`config.mk`:
```
export PLATFORM = ihp-sg13g2
export DESIGN_NAME = r_ptr_empty
export DESIGN_NICKNAME = d
export VERILOG_FILES = /design/src/rtl/fifo_pkg.sv /design/src/rtl/r_ptr_empty.sv
export SDC_FILE = /design/constraint.sdc
export NUM_CORES = 1
export LEC_CHECK = 0
export ABC_AREA = 0
export BUFFER_PORTS_ARGS = -buffer_cell sg13g2_buf_2
export CAP_MARGIN = 20
export CORE_MARGIN = 25
export CORE_UTILIZATION = 50
export DETAILED_ROUTE_END_ITERATION = 10
export PLACE_DENSITY = 0.74
export SLEW_MARGIN = 5
export SYNTH_ARGS = -nofsm -noshare
export SYNTH_HDL_FRONTEND = slang
export SYNTH_SLANG_ARGS = --single-unit
```
`constraint.sdc`:
```
create_clock -name rclk -period 2.2 [get_ports rclk]
set_clock_uncertainty 0.2 [all_clocks]
set_input_delay 0.33 -clock rclk [delete_from_list [all_inputs] [get_ports rclk]]
set_output_delay 0.33 -clock rclk [all_outputs]
set_load 0.05 [all_outputs]
```
`src/rtl/fifo_pkg.sv`:
```
// Shared definitions for the async FIFO pointer blocks: default widths and
// the Gray/binary conversions used by both the read and write sides.
package fifo_pkg;

   localparam int FIFO_ADDR_W = 5;
   localparam int FIFO_PTR_W  = FIFO_ADDR_W + 1;

   // Conversions work on a zero-extended 32-bit word so any pointer width up to 32 fits
   function automatic logic [31:0] bin2gray(input logic [31:0] bin);
      return bin ^ (bin >> 1);
   endfunction

   function automatic logic [31:0] gray2bin(input logic [31:0] gray);
      logic [31:0] bin;
      bin[31] = gray[31];
      for (int i = 30; i >= 0; i--) begin
         bin[i] = gray[i] ^ bin[i+1];
      end
      return bin;
   endfunction

endpackage

```
`src/rtl/r_ptr_empty.sv`:
```
// Read-domain pointer and status generator for the async FIFO: advances the
// read pointer on accepted reads and derives empty/almost-empty/fill/underflow.
module r_ptr_empty
   import fifo_pkg::*;
#(
   parameter int ADDR_W    = FIFO_ADDR_W,
   parameter int AE_THRESH = 2
) (
   input  logic            rclk,
   input  logic            rrst_n,
   input  logic            r_en,
   input  logic [ADDR_W:0] g_wptr_sync,
   output logic [ADDR_W:0] b_rptr,
   output logic [ADDR_W:0] g_rptr,
   output logic [ADDR_W-1:0] raddr,
   output logic            empty,
   output logic            almost_empty,
   output logic [ADDR_W:0] r_fill,
   output logic            rd_valid,
   output logic            underflow
);

   localparam int PTR_W = ADDR_W + 1;
   localparam logic [PTR_W-1:0] AE_LIMIT = PTR_W'(AE_THRESH);

   logic             accept;
   logic [PTR_W-1:0] b_rptr_next;
   logic [PTR_W-1:0] g_rptr_next;
   logic [PTR_W-1:0] b_wptr_s;
   logic [PTR_W-1:0] fill_next;
   logic             empty_next;
   logic             almost_empty_next;

   // Empty compares against the post-read pointer so reading the last word flags empty on that edge
   always_comb begin
      accept            = r_en & ~empty;
      b_rptr_next       = b_rptr + PTR_W'(accept);
      g_rptr_next       = PTR_W'(bin2gray(32'(b_rptr_next)));
      b_wptr_s          = PTR_W'(gray2bin(32'(g_wptr_sync)));
      empty_next        = (g_rptr_next == g_wptr_sync);
      fill_next         = b_wptr_s - b_rptr_next;
      almost_empty_next = (fill_next <= AE_LIMIT);
   end

   always_ff @(posedge rclk or negedge rrst_n) begin
      if (!rrst_n) begin
         b_rptr       <= '0;
         g_rptr       <= '0;
         empty        <= 1'b1;
         almost_empty <= 1'b1;
         r_fill       <= '0;
         rd_valid     <= 1'b0;
         underflow    <= 1'b0;
      end else begin
         b_rptr       <= b_rptr_next;
         g_rptr       <= g_rptr_next;
         empty        <= empty_next;
         almost_empty <= almost_empty_next;
         r_fill       <= fill_next;
         rd_valid     <= accept;
         if (r_en && empty) begin
            underflow <= 1'b1;
         end
      end
   end

   assign raddr = b_rptr[ADDR_W-1:0];

endmodule

```
`ihp-sg13g2_excerpts/config.mk`:
```
# From ihp-sg13g2/config.mk (excerpt)
# The design's config.mk overrides what is set with ?=.
export DONT_USE_CELLS += \
sg13g2_lgcp_1 \
sg13g2_sighold \
sg13g2_slgcp_1 \
sg13g2_dfrbp_2
export CORE_MARGIN ?= 17.5
export PLACE_DENSITY ?= 0.65
export MIN_ROUTING_LAYER    ?= Metal2
export MAX_ROUTING_LAYER    ?= Metal5
```
`ihp-sg13g2_excerpts/tech.lef`:
```
# From ihp-sg13g2/lef/sg13g2_tech.lef (excerpt)
LAYER Metal2
  TYPE ROUTING ;
  DIRECTION VERTICAL ;
  PITCH 0.48 ;
  WIDTH 0.20 ;
END Metal2
LAYER Metal3
  TYPE ROUTING ;
  DIRECTION HORIZONTAL ;
  PITCH 0.42 ;
  WIDTH 0.20 ;
END Metal3
LAYER Metal4
  TYPE ROUTING ;
  DIRECTION VERTICAL ;
  PITCH 0.48 ;
  WIDTH 0.20 ;
END Metal4
LAYER Metal5
  TYPE ROUTING ;
  DIRECTION HORIZONTAL ;
  PITCH 0.42 ;
  WIDTH 0.20 ;
END Metal5
# From ihp-sg13g2/lef/sg13g2_stdcell.lef (excerpt)
SITE CoreSite
  CLASS CORE ;
  SIZE 0.48 BY 3.78 ;
END CoreSite
```
`ihp-sg13g2_excerpts/setRC.tcl`:
```
# From ihp-sg13g2/setRC.tcl (excerpt)
# kohm/um and pF/um, for estimates until the routed wires are extracted.
set_layer_rc -layer Metal2 -resistance 2.53519E-03 -capacitance 1.69121E-04
set_layer_rc -layer Metal3 -resistance 1.54329E-03 -capacitance 1.82832E-04
set_layer_rc -layer Metal4 -resistance 6.31424E-04 -capacitance 1.66454E-04
set_layer_rc -layer Metal5 -resistance 6.84051E-04 -capacitance 8.57431E-05
set_wire_rc -signal -resistance 2.07259E-03 -capacitance 1.73072E-04
set_wire_rc -clock -resistance 2.48603E-03 -capacitance 1.44812E-04
```
`ihp-sg13g2_excerpts/cells.lib`:
```
/* An excerpt, not the whole library; the values are those that the flow read. Cells: for some kinds
   of gate, the type with the most total area after synthesis (run 1). It also covers part of the
   worst setup path after layout (run 1). Delay tables are given for some arcs of that path, cut to
   the rows and columns near its slews and loads. Of an arc's conditions, only those that set its
   delay on the path are kept. Other cells, attributes and tables are omitted. */
/* ihp-sg13g2/lib/sg13g2_stdcell_typ_1p20V_25C.lib */
library (sg13g2_stdcell_typ_1p20V_25C) {
  delay_model : table_lookup;
  capacitive_load_unit (1,pf);
  leakage_power_unit : "1pW";
  time_unit : "1ns";
  voltage_unit : "1V";
  nom_temperature : 25;
  nom_voltage : 1.2;
  operating_conditions (sg13g2_stdcell_typ_1p20V_25C) {
    process : 1;
    temperature : 25;
    voltage : 1.2;
  }
  lu_table_template (TIMING_DELAY_7x7ds1) {
    variable_1 : input_net_transition;
    variable_2 : total_output_net_capacitance;
  }
  cell (sg13g2_a21oi_1) {
    area : 9.072;
    pin (Y) {
      direction : "output";
      function : "!((A1*A2)+B1)";
      timing () {
        related_pin : "B1";
        timing_sense : negative_unate;
        timing_type : combinational;
        when : "(A1 * !A2)";
        cell_rise (TIMING_DELAY_7x7ds1) {
          index_1 ("0.0186, 0.0966");
          index_2 ("0.001, 0.0234");
          values ( \
            "0.0442518, 0.177882", \
            "0.0714742, 0.213119" \
          );
        }
      }
    }
    pin (A1) {
      direction : "input";
      capacitance : 0.00301392;
    }
    pin (A2) {
      direction : "input";
      capacitance : 0.00304949;
    }
    pin (B1) {
      direction : "input";
      capacitance : 0.00287829;
    }
  }
  cell (sg13g2_and4_1) {
    area : 14.5152;
    pin (X) {
      direction : "output";
      function : "(A*B*C*D)";
      timing () {
        related_pin : "B";
        timing_sense : positive_unate;
        timing_type : combinational;
        cell_rise (TIMING_DELAY_7x7ds1) {
          index_1 ("0.0186, 0.0966, 0.174, 0.3294");
          index_2 ("0.001, 0.0234, 0.039, 0.0648");
          values ( \
            "0.127583, 0.210797, 0.255763, 0.328406", \
            "0.157046, 0.240545, 0.285983, 0.35858", \
            "0.18056, 0.26552, 0.311143, 0.383898", \
            "0.217087, 0.304998, 0.350972, 0.42413" \
          );
        }
      }
    }
    pin (A) {
      direction : "input";
      capacitance : 0.00236977;
    }
    pin (B) {
      direction : "input";
      capacitance : 0.00249579;
    }
    pin (C) {
      direction : "input";
      capacitance : 0.00249119;
    }
    pin (D) {
      direction : "input";
      capacitance : 0.00249915;
    }
  }
  cell (sg13g2_dfrbpq_1) {
    area : 48.9888;
    cell_leakage_power : 510.516;
    pin (Q) {
      direction : "output";
      function : "IQ";
      timing () {
        related_pin : "CLK";
        timing_sense : non_unate;
        timing_type : rising_edge;
        cell_rise (TIMING_DELAY_7x7ds1) {
          index_1 ("0.0186, 0.0966");
          index_2 ("0.0234, 0.039");
          values ( \
            "0.221556, 0.264872", \
            "0.259702, 0.303134" \
          );
        }
      }
    }
    pin (CLK) {
      direction : "input";
      capacitance : 0.00276968;
    }
    pin (D) {
      direction : "input";
      capacitance : 0.00141962;
    }
    pin (RESET_B) {
      direction : "input";
      capacitance : 0.00508666;
    }
    ff (IQ,IQN) {
      clear : "RESET_B'";
      clocked_on : "CLK";
      next_state : "D";
    }
  }
  cell (sg13g2_mux2_1) {
    area : 18.144;
    pin (X) {
      direction : "output";
      function : "(!S*A0)+(S*A1)";
      timing () {
        related_pin : "S";
        timing_sense : negative_unate;
        timing_type : combinational;
        when : "(A0 * !A1)";
        cell_fall (TIMING_DELAY_7x7ds1) {
          index_1 ("0.0186, 0.0966");
          index_2 ("0.001, 0.0234");
          values ( \
            "0.138607, 0.204684", \
            "0.171992, 0.237997" \
          );
        }
      }
    }
    pin (A0) {
      direction : "input";
      capacitance : 0.00278055;
    }
    pin (A1) {
      direction : "input";
      capacitance : 0.00288461;
    }
    pin (S) {
      direction : "input";
      capacitance : 0.00505031;
    }
  }
  cell (sg13g2_nand4_1) {
    area : 10.8864;
    pin (Y) {
      direction : "output";
      function : "!(A*B*C*D)";
      timing () {
        related_pin : "C";
        timing_sense : negative_unate;
        timing_type : combinational;
        cell_fall (TIMING_DELAY_7x7ds1) {
          index_1 ("0.0186, 0.0966, 0.174");
          index_2 ("0.001, 0.0234");
          values ( \
            "0.0791897, 0.257114", \
            "0.10484, 0.287102", \
            "0.122763, 0.31317" \
          );
        }
      }
    }
    pin (A) {
      direction : "input";
      capacitance : 0.00287103;
    }
    pin (B) {
      direction : "input";
      capacitance : 0.00301034;
    }
    pin (C) {
      direction : "input";
      capacitance : 0.00302907;
    }
    pin (D) {
      direction : "input";
      capacitance : 0.00299934;
    }
  }
  cell (sg13g2_o21ai_1) {
    area : 9.072;
    cell_leakage_power : 126.64;
    pin (Y) {
      direction : "output";
      function : "!((A1+A2)*B1)";
    }
    pin (A1) {
      direction : "input";
      capacitance : 0.00337155;
    }
    pin (A2) {
      direction : "input";
      capacitance : 0.0033406;
    }
    pin (B1) {
      direction : "input";
      capacitance : 0.00320963;
    }
  }
  cell (sg13g2_xnor2_1) {
    area : 14.5152;
    cell_leakage_power : 194.767;
    pin (Y) {
      direction : "output";
      function : "!(A^B)";
    }
    pin (A) {
      direction : "input";
      capacitance : 0.00562179;
    }
    pin (B) {
      direction : "input";
      capacitance : 0.00508831;
    }
  }
}
```
* Word-level counts from Yosys, hierarchy flattened
Cells that the tools add are included.
** Cells by class
- Add/subtract/negate cells :: 2
- $lt $le $gt $ge :: 1
- Eq/ne operators :: 1
- Bitwise gates (word level) :: 8
- Reduce and logical (&&, ||, !) cells :: 1
** Operators with widths (count)
- $add A6 B1 Y6 :: 1
- $eq A6 B6 Y1 :: 1
- $le A6 B2 Y1 const B :: 1
- $sub A6 B6 Y6 :: 1
- $xor A6 B5 Y6 :: 1
- $xor A1 B1 Y1 :: 5
- $and A1 B1 Y1 :: 1
- $logic_and A1 B1 Y1 :: 1
- $not A1 Y1 :: 1
** Storage, ports and cells
- Register bits after elaboration :: 22

* Depth between registers and ports, before layout
Gate-level depths: netlist (run 1).
- Word-level depth :: 7
- Gate-level depth with buffers :: 12

* Worst setup path before layout (run 1)
No wires, ideal clock.
- Path type :: register to register
- From :: register b_rptr[1]
- To :: register almost_empty
- Setup time :: 0.135 ns
- Arrival :: 1.626 ns
- Data required time :: 1.865 ns
- Path slack :: 0.239 ns
- Stages on the path, launching flop included :: 13
- Path buffers :: 3
- Cells stage by stage :: dfrbpq_1 buf_2 and4_1 buf_2 and2_1 buf_2 xnor2_1 inv_1 a22oi_1 a21o_1 mux2_1 o21ai_1 nand4_1
** Between the ends
- Cells in the longest elaborated chain, start to end :: 3
** RTL lines
- from (decl) :: RTL line r_ptr_empty.sv:13 : output logic [ADDR_W:0] b_rptr,
- from (signal assigned) :: RTL line r_ptr_empty.sv:55 : b_rptr <= b_rptr_next;
- $add A6 B1 Y6 :: RTL line r_ptr_empty.sv:37 : b_rptr_next = b_rptr + PTR_W'(accept);
- named net b_rptr_next[4] :: RTL line r_ptr_empty.sv:27 : logic [PTR_W-1:0] b_rptr_next;
- $sub A6 B6 Y6 :: RTL line r_ptr_empty.sv:41 : fill_next = b_wptr_s - b_rptr_next;
- $le A6 B2 Y1 :: RTL line r_ptr_empty.sv:42 : almost_empty_next = (fill_next <= AE_LIMIT);
- to (signal assigned) :: RTL line r_ptr_empty.sv:58 : almost_empty <= almost_empty_next;
- to (decl) :: RTL line r_ptr_empty.sv:17 : output logic almost_empty,
The timed path passes the listed nets, and every way through them passes these cells.
A chain may end at the register's enable or synchronous reset.

* Worst setup path in the final report (run 1)
- From :: register b_rptr[1]
- To :: register almost_empty
** Between the ends
- Cells in the longest elaborated chain, start to end :: 3
** RTL lines (RTL line)
- $add A6 B1 Y6 :: r_ptr_empty.sv:37
- $sub A6 B6 Y6 :: r_ptr_empty.sv:41
- $le A6 B2 Y1 :: r_ptr_empty.sv:42
No other way between the ends.

* Use of the excerpt's cells after synthesis (run 1)
** Cells by type
- dfrbpq_1 :: count 21, total area 1028.8 µm²
- xnor2_1 :: count 22, total area 319.3 µm²
- o21ai_1 :: count 16, total area 145.2 µm²
- a21oi_1 :: count 13, total area 117.9 µm²
- nand4_1 :: count 7, total area 76.2 µm²
- mux2_1 :: count 1, total area 18.1 µm²
- and4_1 :: count 1, total area 14.5 µm²
- other types (25) :: count 119, total area 1132.0 µm²
- total :: count 200, total area 2852.1 µm²

* Worst setup path after layout (run 1), arc by arc
Loads are pin plus wire capacitance. Wire resistance can move a delay away from a plain table lookup.
** Launch
- Path type :: register to register
- Launch clock arrival :: 0.1871 ns
** Arc by arc
- dfrbpq_1 :: timing arc CLK -> Q, transitions rise -> rise, input wire delay 0.0000 ns, slew at the input 0.0405 ns, fanout 8, load 0.0337 pF, cell delay 0.2605 ns
- and4_1 :: timing arc B -> X, transitions rise -> rise, input wire delay 0.0004 ns, slew at the input 0.1421 ns, fanout 8, load 0.0367 pF, cell delay 0.2934 ns
- a21oi_1 :: timing arc A2 -> Y, transitions rise -> fall, input wire delay 0.0008 ns, slew at the input 0.1647 ns, fanout 2, load 0.0075 pF, cell delay 0.1226 ns
- nor2_1 :: timing arc A -> Y, transitions fall -> rise, input wire delay 0.0000 ns, slew at the input 0.0763 ns, fanout 8, load 0.0359 pF, cell delay 0.2676 ns
- o21ai_1 :: timing arc A1 -> Y, transitions rise -> fall, input wire delay 0.0001 ns, slew at the input 0.3044 ns, fanout 1, load 0.0040 pF, cell delay 0.1266 ns
- a21oi_1 :: timing arc B1 -> Y, transitions fall -> rise, input wire delay 0.0000 ns, slew at the input 0.0764 ns, fanout 1, load 0.0067 pF, cell delay 0.0998 ns
- mux2_1 :: timing arc S -> X, transitions rise -> fall, input wire delay 0.0001 ns, slew at the input 0.0932 ns, fanout 1, load 0.0042 pF, cell delay 0.1799 ns
- o21ai_1 :: timing arc A2 -> Y, transitions fall -> rise, input wire delay 0.0000 ns, slew at the input 0.0384 ns, fanout 2, load 0.0077 pF, cell delay 0.1135 ns
- nand4_1 :: timing arc C -> Y, transitions rise -> fall, input wire delay 0.0001 ns, slew at the input 0.1095 ns, fanout 1, load 0.0019 pF, cell delay 0.1152 ns
** End of the path
- Arrival :: 1.7678 ns
- Data required time :: 2.0585 ns
- Path slack :: 0.2907 ns

==> results of run 1 <==
==> where the power goes <==
part | switching [uW] | internal, uW | total [uW]
Sequential | 70.1 | 769 | 839
Clock | 79.1 | 87.6 | 167
Combinational | 878 | 450 | 1330
Total | 1030 | 1310 | 2330
==> final cells by class <==
| cell class | instances | area, um^2 | area share (%) |
|---|---|---|---|
| clock buffers | 5 | 72.58 | 2.256 |
| multi-input cells | 147 | 1546 | 48.05 |
| clock inverters | 3 | 16.33 | 0.5076 |
| inverters | 14 | 76.20 | 2.369 |
| repair buffers | 57 | 477.2 | 14.83 |
| flip-flops and latches | 21 | 1029 | 31.98 |
==> stage by stage <==
step           cells  cell area (um^2)  total power (uW)
3_5_place_dp     239              3128              2181
6_report         247              3217              2334
2_1_floorplan    200              2852              1855
3_3_place_gp     239              3128              2167
5_1_grt          247              3217              2496
4_1_cts          247              3217              2354
==> registers in the layout, indices dropped and copies added, names as in the netlist <==
| register | flops |
|---|---|
| almost_empty | 1 |
| b_rptr | 6 |
| underflow | 1 |
| empty | 1 |
| rd_valid | 1 |
| r_fill | 6 |
| g_rptr | 5 |
==> final timing paths <==
kind	from	to	slack (ns)	cells past startpoint
min	underflow$_DFFE_PN0P_	underflow$_DFFE_PN0P_	0.1	1
max	b_rptr[1]$_DFF_PN0_	almost_empty$_DFF_PN1_	0.29	8
max reg2reg	b_rptr[1]$_DFF_PN0_	almost_empty$_DFF_PN1_	0.29	8
max in group asynchronous	rrst_n	g_rptr[1]$_DFF_PN0_	1.18	3
min reg2reg	underflow$_DFFE_PN0P_	underflow$_DFFE_PN0P_	0.1	1
min in group asynchronous	rrst_n	almost_empty$_DFF_PN1_	0.14	1
==> critical path, stage by stage, from the launching register on <==
cell      delay [ns]
dfrbpq_1        0.26
and4_1          0.29
a21oi_1         0.12
nor2_1          0.27
o21ai_1         0.13
a21oi_1         0.10
mux2_1          0.18
o21ai_1         0.11
nand4_1         0.12
==> logic make-up after synthesis <==
group / count (synthesis) / share of synthesized area [%]
buf+inv: 32 / 9.733
flops: 21 / 36.07
mux: 1 / 0.6362
compound gates: 38 / 13.04
xor+xnor: 29 / 14.76
simple gates: 79 / 25.76
==> metal layers <==
| metal | up-vias | routed length, um |
|---|---|---|
| Metal2 | 650 | 3114 |
| Metal3 | 28 | 2457 |
| Metal4 | 0 | 106 |
| Metal1 | 778 | - |
| Metal5 | - | 0 |
==> Yosys cell counts (2+ instances only) <==
master and count:
xor2_1 7, buf_2 5, nor3_1 6, and2_1 2, a21oi_1 13, nand3_1 11, a21o_1 4, o21ai_1 16
buf_1 10, or2_1 3, and3_1 2, or4_1 3, nand2b_1 11, xnor2_1 22, nor2b_1 2, a22oi_1 4
dfrbpq_1 21, nor2_1 11, nand4_1 7, nand2_1 15, inv_1 14
==> flow_summary.ini, run 1 <==
[run_status]
status = complete, no violations

[routing]
avgRoutedWirePerCell_um = 22.98
drcViolationCount = 0
vias = 1456
vias_per_cell = 5.895
drt_wl_total_mm = 5.677
drtIter0Drc = 144
drt-pass1-iter-count = 4
ant_nets = 0

[timing]
setup_tns_ns = 0
period_needed_ns = 1.909
slew_viol_final = 0
hold_violations = 0
finalCritPeriodShare_pct = 86.79
tightest_slew_ns = 0.3043
rsz0062_at_grt = no
hold_slack_ns = 0.09544
drv_fanout = 0
relSlewSlack_pct = 87.86
clock.fmax_ghz = 0.5237
setup_viol = 0
fin_ws_ns = 0.2907

[power]
p_per_area_nw_per_um2 = 725.5
cellLeakagePower_uw = 0.1472
ir_worst_vdd_v = 0.003300

[finish]
finalNetCount = 255
insertedDiodeCount = 0
final_core_util_pct = 59.82
num-fill-cells = 316
final_common_cell = buf_2
final_cell_mix = buf_2 (35), xnor2_1 (22), buf_1 (22)
syn2layout_area_growth_pct = 12.79
drive_gt1_share_pct = 17.00

[place]
globalplace.congestion = 0.5202
place_ws_ns = 0.1690
dp_hpwl_mm = 4.650
portBuffers = 35

[grt]
grt_pass1_vias = 1415
metal2_usage_pct = 12.98
use_metal3_pct = 7.896
grt_pass1_wl_mm = 8.978
busiest_layer = Metal2
grt_max_degree = 9
metal4_usage_pct = 0
grt_remaining_overflow = 0
track_usage_pct = 5.073
antenna_found_initial = 0

[worst_setup_path]
critPathCaptureType = flip-flop
cp.arrival_ns = 1.77
worstPathMaxFanout = 8
startpoint_type = flip-flop
path_class = flip-flop to flip-flop
cp_data_required_time_ns = 2.06

[min_path]
worstHoldPathType = flip-flop to flip-flop

[floorplanning]
die_h_um = 125.5
n_tap_cell = 0
boundaryPins = 36
initial_core_util_pct = 53.04
coreArea_um2 = 5378
die_w_um = 125.5
dieArea_um2 = 15760
rows = 19

[cts]
clk_latency_ns = 0.19
cts_htree_levels = 2
cts_tree = built
cts_sinks = 21
cts_buffers = 5
cts_setup_buffers = 0
hold_buffers = 0
path_clk_slew_ns = 0.04
cts.root.buffer_cell = buf_4
postCtsResizedCells = 0
cts.path.max_buffers = 2

[yosys]
synth.area.top_cells = dfrbpq_1 (36%), xnor2_1 (11%), o21ai_1 (5.1%)
synth_top_cell_by_area = dfrbpq_1
syn-num-nets = 209
synth_top_area_share_pct = 36.07
synth_cell_types = 32
ys_seq_area_share_pct = 36.07
synthCells = 200
yosysWarningCount = 1
avgSynthCellArea_um2 = 14.26
ys_seq_elements = 21
synth_ff_type = dfrbpq_1
syn-cell-area_um2 = 2852

[run]
maxCapViolCount = 0
(Power assumes the default switching activity.)
==> run 2, diff against run 1 <==
HOLD_SLACK_MARGIN = 0.12   (was not set)
MAX_ROUTING_LAYER = Metal4   (was not set)
==> run 2 against run 1 <==
Against the previous run:
- non-clock buffer count increased by 1
- clock-buffer cell count stayed put
- total power is 0.34% higher
- routed wire length decreased by 0.65%
- hold slack improved by 0.027 ns
- register-to-register slack about the same
- global-route usage increased by 2.0 points
- critical path depth unchanged
- sequential cell count unchanged
- critical path type unchanged
==> flow_summary.ini, run 2 (synthesis gave the netlist of run 1 again) <==
[run_status]
status = complete, no violations

[grt]
grt_pass1_wl_mm = 9.021
grt_remaining_overflow = 0
grt_max_degree = 9
antenna_found_initial = 0
busiest_layer = Metal2
metal4_usage_pct = 0
metal2_usage_pct = 13.30
track_usage_pct = 7.079
use_metal3_pct = 7.738
grt_pass1_vias = 1427

[timing]
finalCritPeriodShare_pct = 86.49
fin_ws_ns = 0.2973
period_needed_ns = 1.903
clock.fmax_ghz = 0.5256
setup_tns_ns = 0
hold_violations = 0
rsz0062_at_grt = no
drv_fanout = 0
relSlewSlack_pct = 88.01
tightest_slew_ns = 0.3005
slew_viol_final = 0
setup_viol = 0

[routing]
drt-pass1-iter-count = 4
avgRoutedWirePerCell_um = 22.74
ant_nets = 0
vias = 1449
vias_per_cell = 5.843
drcViolationCount = 0
drt_wl_total_mm = 5.640
drtIter0Drc = 123

[power]
power_uw = 2342
ir_worst_vdd_v = 0.003293
cellLeakagePower_uw = 0.1460
p_per_area_nw_per_um2 = 724.3

[floorplanning]
n_tap_cell = 0
rows = 19
die_h_um = 125.5
coreArea_um2 = 5378
dieArea_um2 = 15760
boundaryPins = 36
die_w_um = 125.5
initial_core_util_pct = 53.04

[finish]
largestRegisters = b_rptr (6), r_fill (6), g_rptr (5)
fin_cells = 248
final_area_um2 = 3233
final_cell_mix = buf_2 (35), xnor2_1 (22), buf_1 (22)
final_common_cell = buf_2
drive_gt1_share_pct = 16.94
insertedDiodeCount = 0
num-fill-cells = 317
syn2layout_area_growth_pct = 13.36
finalNetCount = 256

[cts]
cts.root.buffer_cell = buf_4
cts_tree = built
path_clk_slew_ns = 0.04
cts_sinks = 21
cts_setup_buffers = 0
cts.path.max_buffers = 2
cts_htree_levels = 2
cts_buffers = 5
clk_latency_ns = 0.19

[worst_setup_path]
path_class = flip-flop to flip-flop
startpoint_type = flip-flop
critPathCaptureType = flip-flop
worstPathMaxFanout = 8
cp_data_required_time_ns = 2.06
cp.arrival_ns = 1.76

[run]
maxCapViolCount = 0

[place]
globalplace.congestion = 0.6477
dpl_cell_area_um2 = 3128
dp_cells = 239
dp_hpwl_mm = 4.650
place_ws_ns = 0.1690
portBuffers = 35

[min_path]
worstHoldPathType = flip-flop to flip-flop
run 2: cell count changes in the layout (fill, tap and decap cells not counted), sizes merged:
cell and delta:
dlygate4sd3 +1
run 2: worst max-delay path, stage by stage (launching register included):
cell,delay (ns)
dfrbpq_1,0.26
and4_1,0.29
a21oi_1,0.12
nor2_1,0.26
o21ai_1,0.13
a21oi_1,0.10
mux2_1,0.18
o21ai_1,0.11
nand4_1,0.12
run 2: through the flow:
| step | utilization, % | hold slack, ns |
|---|---|---|
| finish | 60.12 | 0.1227 |
| global route | 60.12 | 0.1243 |
| CTS | 60.12 | 0.1277 |
| detailed placement | 58.16 | 0.08479 |
| global placement | 58.16 | 0.07298 |
| floorplan | - | 0.2214 |
run 2: repair_timing:
item	CTS	global route
hold buffers	1	0
hold endpoints to repair	1	0
gates resized for setup	0	0
run 2: path summary, 6_finish.rpt:
check	slack, ns	endpoint	cells after the start	startpoint
hold reg to reg	0.12	b_rptr[5]$_DFF_PN0_	1	b_rptr[5]$_DFF_PN0_
setup / recovery	0.30	almost_empty$_DFF_PN1_	8	b_rptr[1]$_DFF_PN0_
min in group asynchronous	0.14	almost_empty$_DFF_PN1_	1	rrst_n
hold / removal	0.12	b_rptr[5]$_DFF_PN0_	1	b_rptr[5]$_DFF_PN0_
setup reg to reg	0.30	almost_empty$_DFF_PN1_	8	b_rptr[1]$_DFF_PN0_
max in group asynchronous	1.19	g_rptr[1]$_DFF_PN0_	3	rrst_n
run 2: layer usage:
layer / wire length (um) / vias to the layer above
Metal2: 3077 / 646
Metal3: 2456 / 23
Metal5: 0 / -
Metal1: - / 780
Metal4: 105 / 0
run 2: report_power, final:
part           internal, uW  switching (uW)
combinational           458             879
clock                  87.6            79.1
sequential              769            69.0
run 2: final cells by class:
class                      instances  area [um^2]  share of cell area, %
clock buffer                       5        72.58                  2.245
clock inverter                     3        16.33                 0.5051
inverter                          14        76.20                  2.357
multi-input combinational        147         1546                  47.81
sequential                        21         1029                  31.82
timing repair buffer              58        493.5                  15.26
==> run 3, diff against run 2 <==
RECOVER_POWER = 100   (was not set)
==> run 3 against run 2 <==
Against the previous run:
- core utilization fell by 1.2 points
- clock power about the same
- cell count unchanged
- total power fell by 2.5%
- highest routed layer unchanged
==> flow_summary.ini, run 3 (synthesis gave the netlist of run 1 again) <==
[worst_setup_path]
cp_data_required_time_ns = 2.06
critPathBufInv = 1
startpoint_type = primary input
path_class = primary input to flip-flop
worstPathMaxFanout = 8
crit_slowest_cell = xor2_1
cp_cell_sequence = buf_1 -> xor2_1 -> xor2_1 -> xnor2_1 -> xnor2_1 -> or4_1 -> nand3_1 -> nor4_1 -> nand4_1
critPathCaptureType = flip-flop
slowest_delay_ns = 0.27
cpLargestDelayFamily = XOR/XNOR gates
cp.arrival_ns = 1.84

[routing]
vias_per_cell = 5.871
drt_wl_total_mm = 5.632
ant_nets = 0
drtIter0Drc = 122
drt-pass1-iter-count = 4
avgRoutedWirePerCell_um = 22.71
vias = 1456
drcViolationCount = 0

[cts]
cts_htree_levels = 2
clk_latency_ns = 0.19
cts_sinks = 21
cts.path.max_buffers = 2
cts.root.buffer_cell = buf_4
cts_tree = built
cts_buffers = 5
path_clk_slew_ns = 0.04
cts_setup_buffers = 0

[timing]
setup_tns_ns = 0
hold_violations = 0
slew_viol_final = 0
clock.fmax_ghz = 0.5049
fin_ws_ns = 0.2195
setup_viol = 0
relSlewSlack_pct = 87.87
tightest_slew_ns = 0.3041
finalCritPeriodShare_pct = 90.02
drv_fanout = 0
rsz0062_at_grt = no
period_needed_ns = 1.981

[power]
power_switching_uw = 1021
cellLeakagePower_uw = 0.1450
p_seq_share_pct = 36.7
combPwrFrac_pct = 56.0
p_int_uw = 1261
power_uw = 2283
power_frac_clock_pct = 7.3
p_per_area_nw_per_um2 = 720.1
p_sw_share_pct = 44.74
ir_worst_vdd_v = 0.003648

[finish]
finalNetCount = 256
drive_gt1_share_pct = 4.839
largestRegisters = b_rptr (6), r_fill (6), g_rptr (5)
final_cell_mix = buf_1 (51), xnor2_1 (22), dfrbpq_1 (21)
syn2layout_area_growth_pct = 11.13
final_common_cell = buf_1
final_core_util_pct = 58.94
insertedDiodeCount = 0
final_area_um2 = 3170

[floorplanning]
coreArea_um2 = 5378
initial_core_util_pct = 53.04
boundaryPins = 36
die_w_um = 125.5
rows = 19
n_tap_cell = 0
dieArea_um2 = 15760
die_h_um = 125.5

[grt]
grt_remaining_overflow = 0
grt_pass1_vias = 1427
grt_pass1_wl_mm = 9.021
antenna_found_initial = 0
grt_max_degree = 9
track_usage_pct = 7.079

[run]
maxCapViolCount = 0

[run_status]
status = complete, no violations

[min_path]
worstHoldPathType = flip-flop to flip-flop

[place]
globalplace.congestion = 0.6477
place_ws_ns = 0.1690
portBuffers = 35
dp_hpwl_mm = 4.650
dpl_cell_area_um2 = 3128
-- run 3: changes by cell type in the layout (fill, tap and decap cells not counted) --
| cell | previous run | this run |
|---|---|---|
| buf_1 | 22 | 51 |
| buf_2 | 35 | 6 |
| nor4_1 | 1 | 2 |
| nor4_2 | 1 | 0 |
-- run 3: repair_timing --
item	4_1_cts	5_1_grt
endpoints found under the setup margin	0	0
resized for setup	0	0
hold buffers	1	0
hold endpoints to repair	1	0
-- run 3: final timing paths --
path	start	to	slack (ns)	cells past startpoint
max	g_wptr_sync[5]	almost_empty$_DFF_PN1_	0.22	9
min reg2reg	b_rptr[5]$_DFF_PN0_	b_rptr[5]$_DFF_PN0_	0.12	1
min	b_rptr[5]$_DFF_PN0_	b_rptr[5]$_DFF_PN0_	0.12	1
max in group asynchronous	rrst_n	g_rptr[1]$_DFF_PN0_	1.14	3
max reg2reg	b_rptr[1]$_DFF_PN0_	almost_empty$_DFF_PN1_	0.30	8
min in group asynchronous	rrst_n	g_rptr[3]$_DFF_PN0_	0.18	1
-- run 3: per-layer routing --
metal | wire (um) | vias up | global-route usage, %
Metal3 | 2431 | 27 | 7.738
Metal1 | - | 781 | -
Metal5 | 0 | - | -
Metal4 | 106 | 0 | 0
Metal2 | 3095 | 648 | 13.30
-- run 3: final cells by class --
| type | count | area, um^2 |
|---|---|---|
| fillers | 342 | 2208 |
| multi-input cells | 147 | 1535 |
| flip-flops and latches | 21 | 1029 |
| repair buffers | 58 | 440.9 |
| inverters | 14 | 76.20 |
| clock buffers | 5 | 72.58 |
| clock inverters | 3 | 16.33 |
-- run 3: power groups by stage --
stage	clock, uW	sequential [uW]	combinational, uW
3_3_place_gp	0	846	1320
4_1_cts	174	841	1350
2_1_floorplan	0	1090	764
5_1_grt	190	850	1410
3_5_place_dp	0	847	1330
6_report	167	837	1280
-- run 3: metrics by stage --
| stage | hold slack (ns) | std cells |
|---|---|---|
| final | 0.1227 | 248 |
| after global placement | 0.07298 | 239 |
| after floorplan | 0.2214 | 200 |
| after detailed placement | 0.08479 | 239 |
| after CTS | 0.1277 | 248 |
| after global routing | 0.1371 | 248 |
-- run 3: worst reg2reg max path, stage by stage (launching register included) --
cell	delay [ns]
dfrbpq_1	0.26
and4_1	0.29
a21oi_1	0.12
nor2_1	0.27
o21ai_1	0.13
a21oi_1	0.10
mux2_1	0.18
o21ai_1	0.11
nand4_1	0.11
